File: config.mk
export PLATFORM = ihp-sg13g2
export DESIGN_NAME = pic_control_logic
export DESIGN_NICKNAME = d
export VERILOG_FILES = /design/src/rtl/pic_control_logic.sv
export SDC_FILE = /design/constraint.sdc
export NUM_CORES = 1
export LEC_CHECK = 0
export ABC_AREA = 1
export ABC_CLOCK_PERIOD_IN_PS = 2100
export BUFFER_PORTS_ARGS = -buffer_cell sg13g2_buf_2
export CORE_MARGIN = 20
export CORE_UTILIZATION = 52
export DETAILED_ROUTE_END_ITERATION = 6
export PLACE_DENSITY = 0.74
export SETUP_SLACK_MARGIN = 0.1
export SLEW_MARGIN = 10
export SYNTH_ARGS = -nofsm -noshare
export SYNTH_HDL_FRONTEND = slang
export SYNTH_SLANG_ARGS = --single-unit
File: constraint.sdc
create_clock -name clk -period 2.1 [get_ports clk]
set_input_delay 0.21 -clock clk [delete_from_list [all_inputs] [get_ports clk]]
set_output_delay 0.21 -clock clk [all_outputs]
set_load 0.1 [all_outputs]
File: src/rtl/pic_control_logic.sv
// 8259A-style control core: commits decoded ICW/OCW writes and runs the IRR/IMR/ISR
// priority path with the two-pulse INTA vector sequence.
module pic_control_logic #(
  parameter int unsigned SYNC_STAGES = 2
) (
  input  logic       clk,
  input  logic       rst,
  input  logic       WR_flag,
  input  logic       RD_flag,
  input  logic [2:0] WR_cur,
  input  logic       NO_ICW4,
  input  logic       A0,
  input  logic [7:0] Ds,
  input  logic [7:0] IR,
  input  logic       INTA_n,
  output logic       INT,
  output logic [7:0] Dout,
  output logic       Dout_en,
  output logic       init_done
);

  typedef enum logic [1:0] {StIdle, StWait2, StVec} inta_state_e;

  logic [1:0]                  wr_sync_q;
  logic                        wr_prev_q;
  logic [SYNC_STAGES-1:0][7:0] ir_sync_q;
  logic [7:0]                  ir_prev_q;
  logic [SYNC_STAGES-1:0]      inta_sync_q;
  logic                        inta_prev_q;

  inta_state_e state_q, state_d;
  logic [7:0]  irr_q, irr_d, isr_q, isr_d, imr_q, imr_d;
  logic [4:0]  vec_base_q, vec_base_d;
  logic        ltim_q, ltim_d, sngl_q, sngl_d, ic4_q, ic4_d, aeoi_q, aeoi_d;
  logic        rd_sel_q, rd_sel_d, init_done_q, init_done_d;
  logic [2:0]  lvl_q, lvl_d;
  logic        spur_q, spur_d;
  logic        int_q, int_d, dout_en_q, dout_en_d;
  logic [7:0]  dout_q, dout_d;

  logic       wr_commit, icw1, inta_s, inta_fall, inta_rise;
  logic [7:0] ir_s;
  logic [3:0] isr_lo;
  logic       cand_valid;
  logic [2:0] cand;

  assign wr_commit = wr_sync_q[1] & ~wr_prev_q;
  assign icw1      = wr_commit && (WR_cur == 3'd0);
  assign ir_s      = ir_sync_q[SYNC_STAGES-1];
  assign inta_s    = inta_sync_q[SYNC_STAGES-1];
  assign inta_fall = inta_prev_q & ~inta_s;
  assign inta_rise = ~inta_prev_q & inta_s;

  // isr_lo = 8 means no level in service, so every level may interrupt.
  always_comb begin
    isr_lo     = 4'd8;
    cand_valid = 1'b0;
    cand       = 3'd0;
    for (int i = 7; i >= 0; i--) begin
      if (isr_q[i]) isr_lo = 4'(i);
    end
    for (int i = 7; i >= 0; i--) begin
      if (irr_q[i] && !imr_q[i] && (4'(i) < isr_lo)) begin
        cand_valid = 1'b1;
        cand       = 3'(i);
      end
    end
  end

  always_comb begin
    state_d     = state_q;
    irr_d       = irr_q;
    isr_d       = isr_q;
    imr_d       = imr_q;
    vec_base_d  = vec_base_q;
    ltim_d      = ltim_q;
    sngl_d      = sngl_q;
    ic4_d       = ic4_q;
    aeoi_d      = aeoi_q;
    rd_sel_d    = rd_sel_q;
    init_done_d = init_done_q;
    lvl_d       = lvl_q;
    spur_d      = spur_q;
    dout_d      = dout_q;
    dout_en_d   = 1'b0;

    if (ltim_q) irr_d = ir_s;
    else        irr_d = (irr_q | (ir_s & ~ir_prev_q)) & ir_s;

    case (state_q)
      StIdle: if (inta_fall) begin
        state_d = StWait2;
        if (cand_valid) begin
          lvl_d       = cand;
          spur_d      = 1'b0;
          isr_d[cand] = 1'b1;
          irr_d[cand] = 1'b0;
        end else begin
          lvl_d  = 3'd7;
          spur_d = 1'b1;
        end
      end
      StWait2: if (inta_fall) state_d = StVec;
      StVec: if (inta_rise) begin
        state_d = StIdle;
        if (aeoi_q && !spur_q) isr_d[lvl_q] = 1'b0;
      end
      default: state_d = StIdle;
    endcase

    // The vector owns the bus from the 2nd INTA until INTA_n returns high.
    if (state_q == StVec) begin
      dout_en_d = ~inta_rise;
    end else if (state_q == StWait2 && inta_fall) begin
      dout_d    = {vec_base_q, lvl_q};
      dout_en_d = 1'b1;
    end else begin
      dout_en_d = RD_flag;
      if (RD_flag) dout_d = A0 ? imr_q : (rd_sel_q ? isr_q : irr_q);
    end

    if (wr_commit) begin
      case (WR_cur)
        3'd0: begin
          ltim_d      = Ds[3];
          sngl_d      = Ds[1];
          ic4_d       = ~NO_ICW4;
          imr_d       = 8'h00;
          isr_d       = 8'h00;
          irr_d       = 8'h00;
          aeoi_d      = 1'b0;
          init_done_d = 1'b0;
          rd_sel_d    = 1'b0;
          state_d     = StIdle;
          dout_en_d   = 1'b0;
        end
        3'd1: begin
          vec_base_d = Ds[7:3];
          if (sngl_q && !ic4_q) init_done_d = 1'b1;
        end
        // Cascade is not supported, so ICW3 only advances the init sequence.
        3'd2: if (!ic4_q) init_done_d = 1'b1;
        3'd3: begin
          aeoi_d      = Ds[1];
          init_done_d = 1'b1;
        end
        3'd4: if (init_done_q) imr_d = Ds;
        3'd5: if (init_done_q) begin
          case (Ds[7:5])
            3'b001:  if (isr_lo != 4'd8) isr_d[isr_lo[2:0]] = 1'b0;
            3'b011:  isr_d[Ds[2:0]] = 1'b0;
            default: ;
          endcase
        end
        3'd6: if (init_done_q && Ds[1]) rd_sel_d = Ds[0];
        default: ;
      endcase
    end

    int_d = init_done_q && cand_valid && (state_q == StIdle) && !inta_fall && !icw1;
  end

  always_ff @(posedge clk or posedge rst) begin
    if (rst) begin
      wr_sync_q   <= '0;
      wr_prev_q   <= 1'b0;
      ir_sync_q   <= '0;
      ir_prev_q   <= 8'h00;
      inta_sync_q <= '0;
      inta_prev_q <= 1'b0;
      state_q     <= StIdle;
      irr_q       <= 8'h00;
      isr_q       <= 8'h00;
      imr_q       <= 8'hFF;
      vec_base_q  <= 5'd0;
      ltim_q      <= 1'b0;
      sngl_q      <= 1'b0;
      ic4_q       <= 1'b0;
      aeoi_q      <= 1'b0;
      rd_sel_q    <= 1'b0;
      init_done_q <= 1'b0;
      lvl_q       <= 3'd0;
      spur_q      <= 1'b0;
      int_q       <= 1'b0;
      dout_q      <= 8'h00;
      dout_en_q   <= 1'b0;
    end else begin
      wr_sync_q   <= {wr_sync_q[0], WR_flag};
      wr_prev_q   <= wr_sync_q[1];
      ir_sync_q   <= {ir_sync_q[SYNC_STAGES-2:0], IR};
      ir_prev_q   <= ir_s;
      inta_sync_q <= {inta_sync_q[SYNC_STAGES-2:0], INTA_n};
      inta_prev_q <= inta_s;
      state_q     <= state_d;
      irr_q       <= irr_d;
      isr_q       <= isr_d;
      imr_q       <= imr_d;
      vec_base_q  <= vec_base_d;
      ltim_q      <= ltim_d;
      sngl_q      <= sngl_d;
      ic4_q       <= ic4_d;
      aeoi_q      <= aeoi_d;
      rd_sel_q    <= rd_sel_d;
      init_done_q <= init_done_d;
      lvl_q       <= lvl_d;
      spur_q      <= spur_d;
      int_q       <= int_d;
      dout_q      <= dout_d;
      dout_en_q   <= dout_en_d;
    end
  end

  assign INT       = int_q;
  assign Dout      = dout_q;
  assign Dout_en   = dout_en_q;
  assign init_done = init_done_q;

endmodule
==> results of run 1 <==
registers in the layout, indices dropped and copies added, names as in the netlist, 2 cells and up:
signal       count
lvl_q            3
Dout             8
state_q          2
irr_q            8
vec_base_q       5
wr_sync_q        2
ir_sync_q        8
ir_prev_q        8
isr_q            8
ir_s             8
imr_q            8
inta_sync_q      2
kinds of logic (layout without fill, tap and decap cells):
kind of cell	after synthesis	after routing	share of synthesized area
DFF	81	81	0.563
AOI/OAI and AO/OA	119	119	0.157
buffers and inverters	77	171	0.0625
and+or+nand+nor	183	183	0.218
power by group through the flow:
stage          Sequential (W)  Clock, W  Combinational [W]
3_3_place_gp          0.00262         0            0.00123
2_1_floorplan         0.00290         0           0.000650
5_1_grt               0.00264   0.00110            0.00139
3_5_place_dp          0.00263         0            0.00125
6_report              0.00261   0.00101            0.00128
4_1_cts               0.00261   0.00104            0.00128
stage by stage:
| stage | worst slack (ns) | hold slack (ns) | utilization | cell area, um^2 | cells |
|---|---|---|---|---|---|
| after floorplan | 0.278 | 0.184 | - | 7050 | 460 |
| after global placement | 0.638 | 0.184 | 0.569 | 7490 | 511 |
| after detailed placement | 0.610 | 0.184 | 0.569 | 7490 | 511 |
| after CTS | 0.597 | 0.0488 | 0.618 | 8150 | 554 |
| after global routing | 0.466 | 0.0601 | 0.618 | 8150 | 554 |
| final | 0.562 | 0.0725 | 0.618 | 8150 | 554 |
path summary, 6_finish.rpt:
kind / to / slack [ns] / depth (start not counted)
hold / removal: aeoi_q / 0.07 / 3
max in group asynchronous: ir_prev_q[7] / 1.35 / 5
min in group asynchronous: ir_sync_q[6] / 0.33 / 3
hold reg to reg: ir_s[0] / 0.19 / 0
setup reg to reg: irr_q[0] / 0.56 / 11
setup / recovery: irr_q[0] / 0.56 / 11
critical path: stages, from the launching register on:
cell      delay [ns]
dfrbpq_1        0.21
nor2_2          0.13
nand2_2         0.17
nor2_2          0.12
nand2_1         0.09
a21oi_2         0.11
nand3_1         0.18
nand2_1         0.08
nand2_2         0.06
nor2_2          0.10
nor2b_1         0.13
nor2_1          0.05
cells in the final DEF, fill, tap and decap left out, drive strengths merged:
| cell type | instances |
|---|---|
| a21o | 1 |
| a21oi | 48 |
| a221oi | 1 |
| a22oi | 1 |
| and2 | 2 |
| and3 | 2 |
| buf | 78 |
| dfrbpq | 81 |
| dlygate4sd3 | 11 |
| inv | 82 |
| nand2 | 77 |
| nand2b | 3 |
| nand3 | 32 |
| nand3b | 1 |
| nand4 | 5 |
| nor2 | 41 |
| nor2b | 6 |
| nor3 | 13 |
| nor4 | 1 |
| o21ai | 68 |
metal layers:
layer / global-route usage / routed length [um] / share of wire / vias to the layer above
Metal5: 0 / 32 / 0.0024 / -
Metal4: 0.00779 / 918 / 0.068 / 6
Metal3: 0.123 / 5980 / 0.44 / 142
Metal2: 0.194 / 6660 / 0.49 / 1519
Metal1: - / - / - / 1751
final cells by class:
class	instances	share of cell area
inverter	67	0.0452
sequential	81	0.487
multi-input combinational	302	0.325
clock inverter	15	0.0100
clock buffer	17	0.0481
timing repair buffer	72	0.0849
==> results.cfg, run 1 <==
[outcome]
outcome = finished with violations
failed_checks = fanout limit

[global_routing]
antenna_found_initial = 0
grt.total_usage = 0.0790
grt_max_degree = 17
grt_overflow = 0
grt_pass1_wl_um = 21400
grt_pass1_vias = 3371

[route]
drc = 0
drt_iter0_drc = 234
ant_nets = 0
wl_per_cell_um = 24.5
vias = 3418
finalWirelength_um = 13600
firstDrtPassIters = 4
via_per_inst = 6.17

[yosys]
ys_types = 25
yosysSeqAreaShare = 0.563
ys_warn_count = 1
synth_top_area_frac = 0.563
syn_area_per_cell_um2 = 15.3
syn_area_um2 = 7050
yosysTopAreaCell = dfrbpq_1
syn_inst = 460
synthFlopType = dfrbpq_1
yosys-top-cells-count = 81 x dfrbpq_1, 68 x nand2_1, 68 x o21ai_1, 65 x inv_1, 45 x a21oi_1
synth_area_leaders = dfrbpq_1 56%, o21ai_1 8.7%, nand2_1 7.0%
ys_ff_latch = 81
synth_most_common_cell = dfrbpq_1
synth_nets = 486

[die]
core_area_um2 = 13200
core.rowCount = 30
die_area_um2 = 24500
n_tap_cell = 0
start_util = 0.536
die_w_um = 156
fp.dieH_um = 156
io_pins = 37

[placement]
dp_hpwl_um = 10700
io_buffers = 36
routabilityCongestion = 0.493

[setup_path]
startpoint_type = flop
crit_type = reg -> reg
end_kind = flop
rr_startpoint = isr_q[0]
cp.required_ns = 2.32
critPathArrivalTime_ns = 1.76
path_max_fanout = 8
critical_path.startpoint = isr_q[0]

[sta]
slew_headroom = 0.879
drv_fanout = 1
min_period_ns = 1.54
rsz0062_at_grt = no
fmax_mhz = 650
worst_pin_slew_ns = 0.304
layout_worst_path_cycle_share = 0.732
finalHoldViolCount = 0
finalSetupViolCount = 0
skew_ns = 0.00378
slew_violations = 0
tns_ns = 0

[finish]
area_growth_pct = 15.5
regArea_um2 = 3970
layout.nets = 567
multiInputGateArea_um2 = 2650
diodes = 0
drive_above_1_share = 0.139
fill_cells = 686

[power]
p_switching_w = 0.00150
p_clk_frac = 0.206
p_leak_nw = 363
p_sw_frac = 0.305
p_int_w = 0.00341
vdd_ir_drop_max_mv = 5.75
pwr-share-seq = 0.533
power_w = 0.00490
power_frac_comb = 0.262
powerDensity_nw_per_um2 = 602

[clock_network]
root_buffer = buf_4
clkTransAtPathRegs_ns = 0.03
cts_tree = done
htreeDepth = 4
postCtsHoldBufs = 11
clock_path_buffers = 2
cts_setup_buffers = 0
cts-buffers-inserted = 17
clk_latency_ns = 0.33
cts.sinks = 81
post_cts_resized = 0

[worst_hold_path]
min_path_type = in -> reg
hp-start = WR_cur[0]

[job]
drv_cap = 0
No activity file was read; power rests on OpenSTA's default activity.
==> inputs of run 2 (changes only) <==
ABC_CLOCK_PERIOD_IN_PS = 1550   (was 2100)
clock period = 1.55 ns   (was 2.1 ns; I/O delays follow)
==> results.cfg, run 2 (synthesized netlist as in run 1, its figures left out) <==
[setup_path]
crit_chain = nor2_2 > nand2_2 > buf_1 > nor3_2 > nand2_1 > nand2_1 > nand2b_2 > nand2_2 > nand2_1 > nand2_2 > nand2_1 > a21oi_1
path_common_cell = nand2_1
slowest_stage = dfrbpq_1
rr_startpoint = isr_q[1]
r2r-end = isr_q[6]
path_max_fanout = 8
critPathTopFamily = simple AND/OR/NAND/NOR gates
end_kind = flop
cp.required_ns = 1.76
critPathMaxStageDelay_ns = 0.20
r2r_cells = 12
crit_type = reg -> reg
worst-path-buf-inv = 1
setup.reg_to_reg.worst_slack_ns = 0.17
startpoint_type = flop
critPathArrivalTime_ns = 1.59

[sta]
fmax_mhz = 726
rsz0062_at_grt = no
drv_fanout = 1
layout_worst_path_cycle_share = 0.889
finalSetupViolCount = 0
worst_pin_slew_ns = 0.338
finalWorstSetupSlack_ns = 0.172
slew_headroom = 0.865
tns_ns = 0
min_period_ns = 1.38
finalHoldViolCount = 0
skew_ns = 0.00401
slew_violations = 0

[power]
pwr-share-seq = 0.525
p_leak_nw = 347
p_int_w = 0.00470
p_sw_frac = 0.304
vdd_ir_drop_max_mv = 20.9
p_clk_frac = 0.202
powerDensity_nw_per_um2 = 808
p_switching_w = 0.00206
power_frac_comb = 0.273

[finish]
mostFrequentLayoutCell = dfrbpq_1
diodes = 0
drive_above_1_share = 0.161
layout.nets = 586
layout_common_cells = 79 x dfrbpq_1, 78 x inv_1, 68 x o21ai_1, 64 x nand2_1, 44 x a21oi_1
fill_cells = 681
area_growth_pct = 18.7

[worst_hold_path]
min_path_type = in -> reg
hp-start = Ds[3]
min_to = ltim_q
hold_path_depth = 3

[route]
firstDrtPassIters = 4
wl_per_cell_um = 24.0
vias = 3445
via_per_inst = 6.01
drt_iter0_drc = 196
finalWirelength_um = 13800
ant_nets = 0
drc = 0

[placement]
dp_hpwl_um = 10800
io_buffers = 36
place_ws_ns = 0.156
routabilityCongestion = 0.495

[clock_network]
cts.sinks = 81
cts-buffers-inserted = 17
clk_latency_ns = 0.34
cts_tree = done
htreeDepth = 4
clkTransAtPathRegs_ns = 0.04
root_buffer = buf_4
clock_path_buffers = 2

[die]
io_pins = 37
fp.dieH_um = 156
core_area_um2 = 13200
die_w_um = 156
start_util = 0.536
die_area_um2 = 24500
n_tap_cell = 0
core.rowCount = 30

[global_routing]
grt_pass1_vias = 3352
antenna_found_initial = 0
grt_max_degree = 17
grt_pass1_wl_um = 21100
grt_overflow = 0
grt.total_usage = 0.0781

[outcome]
outcome = finished with violations
failed_checks = fanout limit

[job]
drv_cap = 0
run 2: changes by cell type in the layout (fill, tap and decap cells not counted), moves of 3 or more:
cell / change
buf_1: +15
nand2_1: -4
nand2_2: +4
nor2_1: -3
nor2_2: +3
run 2: worst max-delay path by stage:
stage	depth (start not counted)	from	endpoint
6_report	12	isr_q[1]	isr_q[6]
5_1_grt	11	isr_q[1]	isr_q[7]
4_1_cts	10	isr_q[0]	isr_q[5]
3_5_place_dp	11	isr_q[0]	isr_q[3]
3_3_place_gp	11	isr_q[0]	isr_q[1]
2_1_floorplan	5	init_done	imr_q[0]
run 2: layout make-up:
class	count	area [um^2]	area share
Sequential cell	81	3970	0.474
Multi-Input combinational cell	302	2680	0.321
Timing Repair Buffer	91	871	0.104
Clock buffer	17	392	0.0468
Inverter	67	372	0.0444
Clock inverter	15	81.6	0.00975
run 2: power by group through the flow:
stage / combinational (W) / clock [W] / sequential (W)
3_5_place_dp: 0.00168 / 0 / 0.00356
6_report: 0.00185 / 0.00137 / 0.00355
5_1_grt: 0.00200 / 0.00148 / 0.00358
4_1_cts: 0.00170 / 0.00140 / 0.00354
2_1_floorplan: 0.000881 / 0 / 0.00392
3_3_place_gp: 0.00166 / 0 / 0.00355
run 2: worst register-to-register path, stage delays in order (launching register included):
cell and delay, ns:
dfrbpq_1 0.20, nor2_2 0.12, nand2_2 0.16, buf_1 0.12, nor3_2 0.10, nand2_1 0.09, nand2_1 0.05, nand2b_2 0.05
nand2_2 0.04, nand2_1 0.06, nand2_2 0.10, nand2_1 0.08, a21oi_1 0.07
run 2: timing repair:
action,4_1_cts,5_1_grt
hold buffers,12,1
endpoints found under the setup margin,0,18
gates resized for setup,0,12
endpoints found under the hold margin,12,1
setup buffers,0,11
run 2: stage by stage:
stage | instances | hold WS [ns] | instance area [um^2] | total power (W) | utilization
3_3_place_gp | 517 | 0.184 | 7560 | 0.00521 | 0.574
5_1_grt | 573 | 0.00915 | 8370 | 0.00705 | 0.636
4_1_cts | 561 | 0.00562 | 8220 | 0.00664 | 0.624
2_1_floorplan | 460 | 0.184 | 7060 | 0.00480 | -
3_5_place_dp | 517 | 0.184 | 7560 | 0.00524 | 0.574
6_report | 573 | 0.0203 | 8370 | 0.00676 | 0.636
run 2: metal layers:
metal / up-vias / routed length (um) / GRT usage
Metal5: - / 23 / 0
Metal3: 115 / 6090 / 0.124
Metal2: 1521 / 6700 / 0.196
Metal4: 2 / 937 / 0.00133
Metal1: 1807 / - / -
